--- config.mk ---
export PLATFORM = ihp-sg13g2
export DESIGN_NAME = projeto_bobc_flat
export DESIGN_NICKNAME = d
export VERILOG_FILES = /design/src/rtl/projeto_bobc_if.sv /design/src/rtl/projeto_bobc.sv /design/src/flat_wrapper.sv
export SDC_FILE = /design/constraint.sdc
export NUM_CORES = 1
export LEC_CHECK = 0
export BUFFER_PORTS_ARGS = -buffer_cell sg13g2_buf_2
export CAP_MARGIN = 10
export CORE_MARGIN = 18
export CORE_UTILIZATION = 45
export CTS_BUF_LIST = sg13g2_buf_8
export CTS_CLUSTER_SIZE = 4
export DETAILED_ROUTE_END_ITERATION = 10
export SYNTH_ARGS = -nofsm -noshare
export SYNTH_HDL_FRONTEND = slang
export SYNTH_SLANG_ARGS = --single-unit
--- constraint.sdc ---
create_clock -name ck -period 7.9 [get_ports ck]
set_clock_uncertainty 0.1 [all_clocks]
set_input_delay 0.395 -clock ck [delete_from_list [all_inputs] [get_ports ck]]
set_output_delay 0.395 -clock ck [all_outputs]
set_load 0.005 [all_outputs]
--- src/rtl/projeto_bobc_if.sv ---
// Requester-side bus of the quadratic evaluator: start/acknowledge handshake,
// operands, and the registered result with its valid LED.
interface projeto_bobc_if #(parameter int WIDTH = 16);
    logic             inicio;
    logic             pronto;
    logic [WIDTH-1:0] X;
    logic [WIDTH-1:0] A;
    logic [WIDTH-1:0] B;
    logic [WIDTH-1:0] C;
    logic [WIDTH-1:0] Resultado;
    logic             LED;

    modport master (output inicio, pronto, X, A, B, C, input Resultado, LED);
    modport slave  (input inicio, pronto, X, A, B, C, output Resultado, LED);
endinterface

--- src/rtl/projeto_bobc.sv ---
// Sequential evaluator of A*X^2 + B*X + C (modulo 2^WIDTH) built from one shared
// multiplier and one shared adder, sequenced by a six-step FSM plus a DONE hold state.
module projeto_bobc #(
    parameter int WIDTH = 16
) (
    input  logic           ck,
    input  logic           rst,
    projeto_bobc_if.slave  bus
);
    typedef enum logic [2:0] {IDLE, MXX, MA, MB, AD1, AD2, DONE} state_t;

    state_t           state_reg;
    logic [WIDTH-1:0] rx_reg, ra_reg, rb_reg, rc_reg;
    logic [WIDTH-1:0] r1_reg, r2_reg, rres_reg;
    logic             led_reg;

    logic [WIDTH-1:0] mul_a, mul_b, add_a, add_b;
    logic [WIDTH-1:0] prod, sum;

    // Operand steering for the shared arithmetic units.
    always_comb begin
        mul_a = '0;
        mul_b = '0;
        add_a = '0;
        add_b = '0;
        case (state_reg)
            MXX: begin mul_a = rx_reg; mul_b = rx_reg; end
            MA:  begin mul_a = ra_reg; mul_b = r1_reg; end
            MB:  begin mul_a = rb_reg; mul_b = rx_reg; end
            AD1: begin add_a = r1_reg; add_b = r2_reg; end
            AD2: begin add_a = r1_reg; add_b = rc_reg; end
            default: ;
        endcase
    end

    // Only the low WIDTH bits of product and sum are kept.
    assign prod = mul_a * mul_b;
    assign sum  = add_a + add_b;

    always_ff @(posedge ck or posedge rst) begin
        if (rst) begin
            state_reg <= IDLE;
            rx_reg    <= '0;
            ra_reg    <= '0;
            rb_reg    <= '0;
            rc_reg    <= '0;
            r1_reg    <= '0;
            r2_reg    <= '0;
            rres_reg  <= '0;
            led_reg   <= 1'b0;
        end else begin
            case (state_reg)
                IDLE: begin
                    if (bus.inicio) begin
                        rx_reg    <= bus.X;
                        ra_reg    <= bus.A;
                        rb_reg    <= bus.B;
                        rc_reg    <= bus.C;
                        state_reg <= MXX;
                    end
                end
                MXX: begin
                    r1_reg    <= prod;
                    state_reg <= MA;
                end
                MA: begin
                    r1_reg    <= prod;
                    state_reg <= MB;
                end
                MB: begin
                    r2_reg    <= prod;
                    state_reg <= AD1;
                end
                AD1: begin
                    r1_reg    <= sum;
                    state_reg <= AD2;
                end
                AD2: begin
                    rres_reg  <= sum;
                    led_reg   <= 1'b1;
                    state_reg <= DONE;
                end
                DONE: begin
                    if (bus.pronto) begin
                        led_reg   <= 1'b0;
                        state_reg <= IDLE;
                    end
                end
                default: state_reg <= IDLE;
            endcase
        end
    end

    assign bus.Resultado = rres_reg;
    assign bus.LED       = led_reg;
endmodule

--- src/flat_wrapper.sv ---
// flat-port wrapper written by rule: the top's interface ports become plain ports
module projeto_bobc_flat 
#(
    parameter int WIDTH = 16
)
  (ck, rst, bus_inicio, bus_pronto, bus_X, bus_A, bus_B, bus_C, bus_Resultado, bus_LED);
  projeto_bobc_if #(.WIDTH(WIDTH)) bus_i ();
  input  logic ck;
  input  logic rst;
  input wire logic [$bits(bus_i.inicio)-1:0] bus_inicio;
  input wire logic [$bits(bus_i.pronto)-1:0] bus_pronto;
  input wire logic [$bits(bus_i.X)-1:0] bus_X;
  input wire logic [$bits(bus_i.A)-1:0] bus_A;
  input wire logic [$bits(bus_i.B)-1:0] bus_B;
  input wire logic [$bits(bus_i.C)-1:0] bus_C;
  output wire logic [$bits(bus_i.Resultado)-1:0] bus_Resultado;
  output wire logic [$bits(bus_i.LED)-1:0] bus_LED;
  assign bus_i.inicio = bus_inicio;
  assign bus_i.pronto = bus_pronto;
  assign bus_i.X = bus_X;
  assign bus_i.A = bus_A;
  assign bus_i.B = bus_B;
  assign bus_i.C = bus_C;
  assign bus_Resultado = bus_i.Resultado;
  assign bus_LED = bus_i.LED;
  projeto_bobc #(.WIDTH(WIDTH)) u_core (.ck(ck), .rst(rst), .bus(bus_i));
endmodule
## After elaboration in Yosys (flattened, before gate mapping)

Cells that the tools add are included.
W data, S select, Z words.

- Bits of input ports: 68
- Output and inout bits: 17
- Flip-flop bits (word level): 116

- Reductions and logical operators: 9
- Add/subtract/negate cells: 1
- Eq/ne operators: 8
- Multiplexer cells: 10
- Multiply operators: 1

Operator list:

| operator | count |
|---|---|
| $pmux W16 S2 | 3 |
| $pmux W16 S3 | 1 |
| $pmux W3 S7 | 1 |
| $add A16 B16 Y16 | 1 |
| $mul A16 B16 Y16 | 1 |
| $mux W16 | 1 |
| $eq A3 B3 Y1 const B | 3 |
| $eq A3 B2 Y1 const B | 2 |
| $mux W3 | 2 |
| $reduce_and A2 Y1 | 3 |
| $reduce_or A2 Y1 | 3 |
| $ne A2 B2 Y1 const B | 2 |
| $reduce_bool A2 Y1 | 2 |
| $eq A3 B1 Y1 const B | 1 |
| $logic_not A3 Y1 | 1 |
| $pmux W1 S2 | 1 |
| $mux W1 | 1 |

## Depth between registers and ports, before layout

Gate-level depths: netlist of run 1.

- Depth in word-level cells: 5
- Gate-level depth with buffers: 30

## Worst setup path after synthesis of run 1

Ideal clock, no wire load.

- Kind: reg-to-reg
- Start: register u_core.state_reg[0]
- End: register u_core.r1_reg[15]
- Setup time: 0.138 ns
- Setup slack: 4.490 ns
- Period minus slack after synthesis: 3.410 ns
- Arrival: 3.172 ns
- Stages on the path, launching flop included: 28
- Cells stage by stage: dfrbpq_1 buf_8 buf_16 buf_16 nand3b_1 a21o_1 buf_4 buf_8 nor2_1 xnor2_1 xnor2_1 xor2_1 xnor2_1 a221oi_1 or2_1 xor2_1 xnor2_1 xnor2_1 mux2_1 a221oi_1 o21ai_1 a21oi_2 a21oi_1 o21ai_1 xnor2_1 o21ai_1 a21oi_2 a221oi_1

- Word-level cells in the longest chain between the ends: 5
- Elaborated cells between the ends (all ways): 16
- Those cells by class: add/sub (1); mul (1); eq/ne (5); mux (5); reduce/logical (4)

RTL lines:

| element | RTL line | text |
|---|---|---|
| start: declaration | projeto_bobc.sv:12 | `state_t state_reg;` |
| start signal: assignment | projeto_bobc.sv:42 | `state_reg <= IDLE;` |
| start signal: assignment | projeto_bobc.sv:59 | `state_reg <= MXX;` |
| start signal: assignment | projeto_bobc.sv:64 | `state_reg <= MA;` |
| $eq A3 B1 Y1 (tied with other cells) | projeto_bobc.sv:26, projeto_bobc.sv:52 |  |
| $reduce_or A2 Y1 (no source line) | - |  |
| $pmux W16 S2 or $mux W16 (tied branches) | projeto_bobc.sv:26 | `case (state_reg)` |
| $mul A16 B16 Y16 or $add A16 B16 Y16 (tied branches) | projeto_bobc.sv:37, projeto_bobc.sv:38 |  |
| $pmux W16 S2 | projeto_bobc.sv:52 | `case (state_reg)` |
| end signal: assignment | projeto_bobc.sv:63 | `r1_reg <= prod;` |
| end signal: assignment | projeto_bobc.sv:67 | `r1_reg <= prod;` |
| end signal: assignment | projeto_bobc.sv:75 | `r1_reg <= sum;` |
| end: declaration | projeto_bobc.sv:14 | `logic [WIDTH-1:0] r1_reg, r2_reg, rres_reg;` |

Parallel ways exist; a longest one is shown, timed or not.
A chain may end at the register's enable or synchronous reset.

## Worst setup path after layout of run 1

Ends and elaborated chain as after synthesis.

==> summary.md, run 1 <==
| Metric | Value |
|---|---|
| Layout area overhead | `6.153%` |
| DP HPWL | `around 34000 um` |
| Critical path class | `reg -> reg` |
| Root buffer cell | `buf_8` |
| Design Area, Final | `21940 um^2` |
| Detailed-route via count | `10320` |
| First drt pass iteration count | `5` |
| Cells after Synth | `1514` |
| Tcrit/Tclk final | `56.95%` |
| Post-CTS Hold Buffers | `0` |
| WP data arrival | `between 4 and 5 ns` |
| CP max FO | `8` |
| Metal3 WL post-DR | `18970 um` |
| WL per Instance | `26.07 um` |
| Routed vias/inst | `6.360` |
| Post-synthesis cell area | `about 21000 um^2` |
| Synth unique cells | `36` |
| Final Wtd Congestion | `0.5062` |
| I/O pin cnt | `85` |
| Relative slew slack | `around 81%` |
| Fin util | `48.42%` |
| Die Y | `approximately 250 um` |
| Post-placement cell area | `20720 um^2` |
| Antenna cells | `0` |
| WL Metal2 | `21790 um` |
| Crit. End Element | `flop` |
| Seq/Total Area, Yosys | `27.49%` |
| Worst-path clk slew | `0.02 ns` |
| Seq cells post-synth | `116` |
| DRC | `0` |
| RSZ-0062 raised after global routing | `false` |
| Hold Violations, Final | `0` |
| Mapped Nets | `1582` |
| TNS Setup | `0 ns` |
| CTS buffer count | `49` |
| Final slew viol count | `0` |
| Antenna violations before repair | `0` |
| Sinks on Clock Net | `116` |
| Initial core utilization | `45.62%` |
| Setup violations, final | `0` |
| Remaining antenna violation count after routing | `0` |
| GRT Util Overall | `under 10%` |
| Nets | `1681` |
| Share of layout cells above drive strength 1 | `between 9 and 10%` |
| Drt total wl | `42310 um` |
| Startpoint types | `flop` |
| Syn_area_per_cell | `between 10 and 15 um^2` |
| Core Box Area | `45320 um^2` |
| Clock Latency Late Sink | `0.30 ns` |
| Pin count of the biggest net entering global routing | `17` |
| Cts repair resizes | `0` |
| # rows | `56` |
| Max-Cap Viols | `0` |
| Max-fanout violation count | `1` |
| Metal4 WL | `1508 um` |
| Min-Delay Path Class | `reg -> reg` |
| Hold Worst Slack | `0.1777 ns` |
| CTS tree | `built` |
| Longest Clk Path Bufs | `3` |
| Tap Count | `0` |
| Max frequency | `between 200 and 250 MHz` |
| Die area | `62670 um^2` |
| Postcts setup bufs | `0` |
| Worst-Margin Slew | `between 0.4 and 0.5 ns` |
| PortBufs | `84` |
| Failing checks | `fanout limit` |
| Total gr overflow | `0` |
| First-pass GRT wire length | `approximately 67000 um` |
| Die W | `250.3 um` |
| Vias in the first global route | `around 10000` |
| DR iter-0 viols | `a little under 600` |
| Status | `complete, but fails checks` |
| Critical Path RT | `7.94 ns` |
| H-tree depth | `5` |
| Warning count from the yosys run | `1` |
| Crit path time final | `roughly 4.5 ns` |
-- final timing paths --
check | from | to | slack, ns | cells after the start
min in group asynchronous | rst | u_core.rc_reg[3]$_DFFE_PP0P_ | 0.32 | 2
worst min-delay path | u_core.bus.Resultado[13]$_DFFE_PP0P_ | u_core.bus.Resultado[13]$_DFFE_PP0P_ | 0.18 | 2
worst max register to register | u_core.state_reg[0]$_DFFE_PP0P_ | u_core.r1_reg[15]$_DFFE_PP0P_ | 3.40 | 26
worst max-delay path | u_core.state_reg[0]$_DFFE_PP0P_ | u_core.r1_reg[15]$_DFFE_PP0P_ | 3.40 | 26
worst min register to register | u_core.bus.Resultado[13]$_DFFE_PP0P_ | u_core.bus.Resultado[13]$_DFFE_PP0P_ | 0.18 | 2
max in group asynchronous | rst | u_core.ra_reg[8]$_DFFE_PP0P_ | 5.99 | 8
-- placed cells by master (no fill, tap or decap), types with 21 or more instances in the layout --
cell      instances
a21o_1           37
a21oi_1          80
a221oi_1         23
a22oi_1          51
and2_1           31
buf_1           105
buf_2            84
buf_8            49
dfrbpq_1        116
inv_1            54
mux2_1          108
nand2_1         135
nand2b_1         21
nor2_1          209
o21ai_1         132
or2_1            25
xnor2_1         202
xor2_1           39
-- per-stage QoR --
stage | instances | setup WS (ns)
finish | 1623 | 3.401
global route | 1623 | 2.881
global placement | 1562 | 3.529
CTS | 1623 | 3.398
detailed placement | 1562 | 3.425
floorplan | 1514 | 4.490
-- cells in the mapped netlist, drive strengths merged --
cell / count / area, um^2
a21o: 37 / 469.9
a21oi: 85 / 798.3
a221oi: 23 / 333.8
a22oi: 51 / 553.3
and2: 31 / 281.2
and3: 6 / 76.20
and4: 3 / 43.55
buf: 141 / 1473
dfrbpq: 116 / 5683
inv: 42 / 228.6
mux2: 108 / 1960
nand2: 136 / 990.7
nand2b: 21 / 190.5
nand3: 19 / 172.4
nand3b: 15 / 190.5
nand4: 6 / 65.32
nor2: 221 / 1647
nor2b: 22 / 206.8
nor3: 18 / 177.8
nor4: 7 / 97.98
o21ai: 132 / 1198
or2: 25 / 226.8
or3: 5 / 63.50
or4: 3 / 43.55
xnor2: 202 / 2932
xor2: 39 / 566.1
-- layer usage --
metal | global-route usage (%) | part of all wire [%] | vias to the layer above
Metal1 | - | - | 5357
Metal2 | 21.63 | 51 | 4669
Metal3 | 14.77 | 45 | 291
Metal4 | 0.07634 | 3.6 | 5
Metal5 | 0 | 0.092 | -
-- final cells by class --
type | instances | area [um^2]
Clock buffer | 49 | 1156
Fill cell | 2740 | 23370
Sequential cell | 116 | 5683
Multi-Input combinational cell | 1215 | 13290
Timing Repair Buffer | 189 | 1524
Inverter | 42 | 228.6
Clock inverter | 12 | 65.32
-- worst max-delay path: stages, from the launching register on --
cell,delay [ns]
dfrbpq_1,0.21
buf_1,0.16
buf_1,0.15
buf_1,0.13
nand3b_1,0.16
a21o_1,0.25
buf_1,0.19
nor3_2,0.16
xnor2_1,0.13
xnor2_1,0.20
xor2_1,0.16
xnor2_1,0.15
xnor2_1,0.18
xnor2_1,0.17
xnor2_1,0.13
xnor2_1,0.16
xnor2_1,0.23
mux2_1,0.21
a221oi_1,0.13
o21ai_1,0.13
a21oi_2,0.15
a21oi_1,0.10
o21ai_1,0.21
xnor2_1,0.14
o21ai_1,0.08
a21oi_2,0.08
a221oi_1,0.10
-- cells by family (layout without fill, tap and decap cells) --
| family | after synthesis | after routing | share of synthesized area, % |
|---|---|---|---|
| AO/OA/AOI/OAI | 328 | 328 | 16.22 |
| XOR/XNOR | 241 | 241 | 16.92 |
| buffers and inverters | 183 | 292 | 8.234 |
| flip-flops | 116 | 116 | 27.49 |
| multiplexers | 108 | 108 | 9.480 |
| AND/OR/NAND/NOR | 538 | 538 | 21.65 |
Power of run 1 is left out: the tool's default activity adds up to more than one toggle a clock period on the data nets, which glitch-free logic cannot reach.
==> run 2: changes to the inputs <==
Settings changed: ABC_AREA set to 1.
Clock period 7.9 ns to 4.34 ns, I/O delays scaled along.
==> run 2 against run 1 <==
Net effect:
- highest routed layer unchanged
- critical path type unchanged
- count of clock-buffer cells in the layout did not move
- synthesized cell count fell by 7.7%
- the run still ends with fanout limit unresolved
- critical endpoint is now u_core.r2_reg[14]$_DFFE_PP0P_
- flip-flop and latch count did not move
==> summary.md, run 2 <==
| Metric | Value |
|---|---|
| Status | `complete, but fails checks` |
| Failing checks | `fanout limit` |
| Crit. End Element | `flop` |
| Core Box Area | `40480 um^2 (-11%)` |
| WL per Instance | `24.43 um (-6.3%)` |
| I/O pin cnt | `85 (unchanged)` |
| Number of cells on the worst reg-to-reg path | `35 (+35%)` |
| RSZ-0062 raised after global routing | `false` |
| Relative slew slack | `79.54% (-1.1 points)` |
| Mapped Nets | `1465 (-7.4%)` |
| Routed vias/inst | `5.913 (-7.0%)` |
| Synth area leaders | `dfrbpq_1 31%, nand2_1 9.5%, xnor2_1 8.8%` |
| First-pass GRT wire length | `61700 um (-7.9%)` |
| DRC | `0 (unchanged)` |
| Seq/Total Area, Yosys | `30.71% (+3.2 points)` |
| Fraction of synthesized area in multiplexers | `7.943% (-1.5 points)` |
| Die Y | `238.8 um (-4.6%)` |
| Antenna violations before repair | `0 (unchanged)` |
| Critical path class | `reg -> reg` |
| Metal4 WL | `1679 um (+11%)` |
| Worst-path clk slew | `0.02 ns (about the same)` |
| Detailed-route via count | `9502 (-7.9%)` |
| Critical Path RT | `4.42 ns (-3.52 ns)` |
| CTS tree | `built` |
| XOR/XNOR share of the synthesized area | `15.93% (-1.0 points)` |
| Root buffer cell | `buf_8` |
| Primary FF master, synth | `dfrbpq_1` |
| Final slew viol count | `0 (unchanged)` |
| GRT Util Overall | `9.034% (+0.082 points)` |
| Yosys top cell by area | `dfrbpq_1` |
| CP max FO | `8 (unchanged)` |
| Synth unique cells | `36 (unchanged)` |
| Count leader, synth | `nand2_1` |
| Drt total wl | `39260 um (-7.2%)` |
| Max-Cap Viols | `0 (unchanged)` |
| Cells after Synth | `1397 (-7.7%)` |
| Vias in the first global route | `9569 (-7.7%)` |
| Worst hold stages | `2 (unchanged)` |
| DR iter-0 viols | `603 (+2.9%)` |
| Longest Clk Path Bufs | `3 (unchanged)` |
| Leading cell type in the layout, fill and taps excluded | `nand2_1` |
| Reg2reg start | `u_core.state_reg[2]$_DFFE_PP0P_` |
| Initial core utilization | `45.70% (+0.089 points)` |
| Leading cell types in the layout, fill and taps excluded | `242 x nand2_1, 143 x nor2_1, 126 x inv_1` |
| Tap Count | `0 (unchanged)` |
| Post-synthesis cell area | `18500 um^2 (-10%)` |
| Worst path slowest cell | `nand3_1` |
| Post-synthesis simple-gate area fraction | `28.47% (+6.8 points)` |
| Max frequency | `255.2 MHz (+15%)` |
| Layout area overhead | `14.26%` |
| Die W | `238.8 um (-4.6%)` |
| TNS Setup | `0 ns (unchanged)` |
| Setup violations, final | `0 (unchanged)` |
| Min-Delay Path Class | `in -> reg` |
| Crit path time final | `3.918 ns (-0.5809 ns)` |
| PortBufs | `84 (unchanged)` |
| R2r setup slk | `0.42 ns (-2.98 ns)` |
| Clock Latency Late Sink | `0.31 ns (about the same)` |
| Warning count from the yosys run | `1 (unchanged)` |
| Share of layout cells above drive strength 1 | `13.13% (+3.5 points)` |
| Largest family of logic cells by synthesized area | `simple AND/OR/NAND/NOR gates` |
| CP peak stage delay | `0.37 ns (+0.12 ns)` |
| WL Metal2 | `21270 um (-2.4%)` |
| Antenna cells | `0 (unchanged)` |
| H-tree depth | `5 (unchanged)` |
| Sinks on Clock Net | `116 (unchanged)` |
| WP data arrival | `4.00 ns (-0.54 ns)` |
| Pin count of the biggest net entering global routing | `17 (unchanged)` |
| Hold EP | `u_core.rb_reg[13]$_DFFE_PP0P_` |
| Worst r2r dst | `u_core.r2_reg[14]$_DFFE_PP0P_` |
| Nets | `1665 (-0.95%)` |
| Seq cells post-synth | `116 (unchanged)` |
| DP HPWL | `31110 um (-9.2%)` |
| Metal3 WL post-DR | `16300 um (-14%)` |
| Hold Startpoint | `bus_B[13]` |
| CTS buffer count | `49 (unchanged)` |
| Die area | `57010 um^2 (-9.0%)` |
| Total gr overflow | `0 (unchanged)` |
| Compound-Gate Fraction of Synth Area | `9.436% (-6.8 points)` |
| Remaining antenna violation count after routing | `0 (unchanged)` |
| Syn_area_per_cell | `13.24 um^2 (-3.0%)` |
| Final Wtd Congestion | `0.5108 (+0.91%)` |
| # rows | `53 (-5.4%)` |
| Hold Violations, Final | `0 (unchanged)` |
| Max-fanout violation count | `1 (unchanged)` |
| Worst-Margin Slew | `0.5130 ns (+0.02688 ns)` |
| First drt pass iteration count | `5 (unchanged)` |
| Yosys top cell area share | `30.71% (+3.2 points)` |
| Post-synth top cells | `242 x nand2_1, 143 x nor2_1, 116 x dfrbpq_1` |
| Tcrit/Tclk final | `90.29% (+33 points)` |
| Startpoint types | `flop` |
==> run 2: changes by cell type after synthesis, moves of 52 or more <==
cell / before / now
nand2_1: 135 / 242
o21ai_1: 132 / 42
xnor2_1: 202 / 112
nand3_1: 19 / 99
inv_1: 42 / 114
nor2_1: 209 / 143
buf_1: 88 / 27
xor2_1: 39 / 91
==> run 2: stage by stage <==
| stage | utilization (%) | instances | hold slack, ns | area, um^2 | setup slack, ns |
|---|---|---|---|---|---|
| 2_1_floorplan | - | 1397 | 0.1710 | 18500 | 1.081 |
| 3_5_place_dp | 47.23 | 1495 | 0.1919 | 19120 | 0.4083 |
| 3_3_place_gp | 47.23 | 1495 | 0.1855 | 19120 | 0.5344 |
| 5_1_grt | 52.22 | 1607 | 0.0009024 | 21140 | 0.01342 |
| 4_1_cts | 51.86 | 1596 | 0.0001993 | 20990 | 0.3886 |
| 6_report | 52.22 | 1607 | 0.02358 | 21140 | 0.4215 |
==> run 2: worst max-delay path by stage <==
stage / end / cells past startpoint / slack, ns / from
6_report: u_core.r2_reg[14]$_DFFE_PP0P_ / 35 / 0.42 / u_core.state_reg[2]$_DFFE_PP0P_
5_1_grt: u_core.r2_reg[14]$_DFFE_PP0P_ / 30 / 0.01 / u_core.state_reg[1]$_DFFE_PP0P_
4_1_cts: u_core.r2_reg[14]$_DFFE_PP0P_ / 31 / 0.39 / u_core.state_reg[2]$_DFFE_PP0P_
3_5_place_dp: u_core.r2_reg[14]$_DFFE_PP0P_ / 31 / 0.41 / u_core.state_reg[2]$_DFFE_PP0P_
3_3_place_gp: u_core.r1_reg[15]$_DFFE_PP0P_ / 30 / 0.53 / u_core.state_reg[1]$_DFFE_PP0P_
2_1_floorplan: u_core.r1_reg[15]$_DFFE_PP0P_ / 28 / 1.08 / u_core.state_reg[1]$_DFFE_PP0P_
==> run 2: final cells by class <==
class                           instances  area (um^2)
Fill cell                            2378        19340
Multi-Input combinational cell       1098        11430
Sequential cell                       116         5683
Timing Repair Buffer                  204         2067
Clock buffer                           49         1156
Inverter                              128        740.3
Clock inverter                         12        65.32
==> run 2: logic make-up after synthesis <==
family | count (synthesis)
flops | 116
xor+xnor | 203
compound gates | 175
mux | 81
simple gates | 639
buf+inv | 183
==> run 2: worst max-delay path, delay by kind of cell (launching register included) <==
kind	cells	cell delay, ns
and+or+nand+nor	26	2.40
DFF	1	0.27
buffers and inverters	5	0.52
AOI/OAI and AO/OA	4	0.50
==> run 2: layer usage <==
layer / vias to the layer above / GRT usage, % / share of wire [%]
Metal1: 5012 / - / -
Metal2: 4273 / 23.46 / 54
Metal3: 214 / 13.59 / 42
Metal4: 3 / 0.1894 / 4.3
Metal5: - / 0 / 0.013
==> run 2: timing repair <==
action,4_1_cts,5_1_grt
setup endpoints to repair,0,5
resized for setup,0,0
hold buffers,40,7
setup buffers,0,4
endpoints found under the hold margin,40,7
Power of run 2 is left out for the same reason.
==> run 3: changes to the inputs <==
Settings changed: GPL_TIMING_DRIVEN set to 0, SLEW_MARGIN set to 20.
==> run 3 against run 2 <==
Net effect:
- first-iteration DRC count decreased by 4.1%
- critical path depth decreased by 2
- final cell count increased by 4.5%
- non-clock buffer count increased by 72
- the flow still finishes with violations (fanout limit)
- die area unchanged
- critical path type unchanged
- utilization increased by 2.4 points
- worst hold slack got worse by 0.0047 ns
- wire length increased by 9.4%
- setup slack got worse by 0.12 ns
- via count increased by 3.8%
==> summary.md, run 3 (synthesized netlist as in run 2, its figures left out) <==
| Metric | Value |
|---|---|
| Die Y | `238.8 um (unchanged)` |
| Startpoint types | `flop` |
| Max frequency | `247.4 MHz (-3.0%)` |
| Cell depth of the worst setup path | `33 (-5.7%)` |
| PortBufs | `84 (unchanged)` |
| Remaining antenna violation count after routing | `0 (unchanged)` |
| Inst Count DP | `1543 (+3.2%)` |
| Core Box Area | `40480 um^2 (unchanged)` |
| Clock Latency Late Sink | `0.30 ns (about the same)` |
| Min-Delay Path Class | `in -> reg` |
| Metal3 WL post-DR | `18420 um (+13%)` |
| Worst-path clk slew | `0.02 ns (about the same)` |
| Status | `complete, but fails checks` |
| Setup violations, final | `0 (unchanged)` |
| Leading cell type in the layout, fill and taps excluded | `nand2_1` |
| Hold Worst Slack | `0.01892 ns (-0.004664 ns)` |
| Longest Clk Path Bufs | `3 (unchanged)` |
| Sinks on Clock Net | `116 (unchanged)` |
| DR iter-0 viols | `578 (-4.1%)` |
| Hold Startpoint | `bus_A[2]` |
| Worst path slowest cell | `dfrbpq_1` |
| CP peak stage delay | `0.21 ns (-0.16 ns)` |
| CTS tree | `built` |
| Worst-Margin Slew | `0.4844 ns (-0.02856 ns)` |
| Non-filler cells, final | `1679 (+4.5%)` |
| R2r setup slk | `0.30 ns (-0.12 ns)` |
| Max-Cap Viols | `0 (unchanged)` |
| Total gr overflow | `0 (unchanged)` |
| WL Metal2 | `22480 um (+5.7%)` |
| CP bufs+invs | `9 (+4)` |
| Antenna cells | `0 (unchanged)` |
| Failing checks | `fanout limit` |
| Worst r2r dst | `u_core.r1_reg[15]$_DFFE_PP0P_` |
| Nets | `1737 (+4.3%)` |
| Critical Path RT | `4.42 ns (about the same)` |
| CP max FO | `8 (unchanged)` |
| Layout area overhead | `19.42%` |
| First drt pass iteration count | `4 (-1)` |
| Detailed-route via count | `9859 (+3.8%)` |
| Crit path time final | `4.042 ns (+0.1231 ns)` |
| Tcrit/Tclk final | `93.12% (+2.8 points)` |
| Drt total wl | `42950 um (+9.4%)` |
| Final Wtd Congestion | `0.5213 (+2.1%)` |
| Crit path top cell by count | `xnor2_1` |
| Largest delay share family, worst path | `simple AND/OR/NAND/NOR gates` |
| Root buffer cell | `buf_8` |
| Initial core utilization | `45.70% (unchanged)` |
| Die area | `57010 um^2 (unchanged)` |
| Hold Violations, Final | `0 (unchanged)` |
| Metal4 WL | `2034 um (+21%)` |
| Crit. End Element | `flop` |
| I/O pin cnt | `85 (unchanged)` |
| Max-fanout violation count | `1 (unchanged)` |
| Hold EP | `u_core.ra_reg[2]$_DFFE_PP0P_` |
| H-tree depth | `5 (unchanged)` |
| Die W | `238.8 um (unchanged)` |
| Worst hold stages | `2 (unchanged)` |
| Number of cells on the worst reg-to-reg path | `33 (-5.7%)` |
| DP HPWL | `34920 um (+12%)` |
| GRT Util Overall | `9.899% (+0.87 points)` |
| CTS buffer count | `49 (unchanged)` |
| Reg2reg start | `u_core.state_reg[1]$_DFFE_PP0P_` |
| Routed vias/inst | `5.872 (-0.69%)` |
| Vias in the first global route | `9890 (+3.4%)` |
| Leading cell types in the layout, fill and taps excluded | `237 x nand2_1, 140 x nor2_1, 125 x inv_1` |
| Share of layout cells above drive strength 1 | `15.72% (+2.6 points)` |
| DRC | `0 (unchanged)` |
| Final slew viol count | `0 (unchanged)` |
| Antenna violations before repair | `0 (unchanged)` |
| Tap Count | `0 (unchanged)` |
| Critical path class | `reg -> reg` |
| Relative slew slack | `80.68% (+1.1 points)` |
| Pin count of the biggest net entering global routing | `17 (unchanged)` |
| # rows | `53 (unchanged)` |
| WL per Instance | `25.58 um (+4.7%)` |
| WP data arrival | `4.12 ns (+0.12 ns)` |
| First-pass GRT wire length | `66400 um (+7.6%)` |
==> run 3: what timing repair did <==
action                                  in CTS  in global routing
gates cloned                                 0                  0
endpoints found under the setup margin       8                 11
endpoints found under the hold margin       42                 16
resized for setup                            3                 25
hold buffers                                42                 16
pin swaps                                    2                 28
setup buffers                                4                 14
==> run 3: worst max-delay path by stage <==
stage	from	end	slack, ns
floorplan	u_core.state_reg[1]$_DFFE_PP0P_	u_core.r1_reg[15]$_DFFE_PP0P_	1.08
global placement	u_core.state_reg[1]$_DFFE_PP0P_	u_core.r1_reg[15]$_DFFE_PP0P_	0.45
detailed placement	u_core.state_reg[1]$_DFFE_PP0P_	u_core.r1_reg[15]$_DFFE_PP0P_	-0.29
CTS	u_core.state_reg[1]$_DFFE_PP0P_	u_core.r1_reg[15]$_DFFE_PP0P_	0.03
global route	u_core.state_reg[1]$_DFFE_PP0P_	u_core.r1_reg[15]$_DFFE_PP0P_	-0.007
finish	u_core.state_reg[1]$_DFFE_PP0P_	u_core.r1_reg[15]$_DFFE_PP0P_	0.30
==> run 3: layout make-up <==
cell class | instances | area [um^2]
repair buffers | 222 | 2348
flip-flops and latches | 116 | 5683
clock inverters | 12 | 65.32
plain buffers | 54 | 642.3
inverters | 128 | 742.1
multi-input cells | 1098 | 11460
fillers | 2294 | 18390
clock buffers | 49 | 1156
==> run 3: per-stage QoR <==
step / TNS (ns) / setup WS (ns) / area, um^2 / utilization, %
floorplan: 0 / 1.081 / 18500 / -
global placement: 0 / 0.4532 / 19270 / 47.59
detailed placement: -1.220 / -0.2881 / 19720 / 48.70
CTS: 0 / 0.03036 / 21660 / 53.50
global route: -0.01464 / -0.007404 / 22100 / 54.58
finish: 0 / 0.2984 / 22100 / 54.58
==> run 3: routing by layer <==
metal / vias to the layer above / GRT usage [%] / share of wire, %
Metal5: - / 0 / 0.044
Metal4: 2 / 0.5454 / 4.7
Metal3: 278 / 15.67 / 43
Metal2: 4433 / 24.37 / 52
Metal1: 5146 / - / -
Power of run 3 is left out for the same reason.
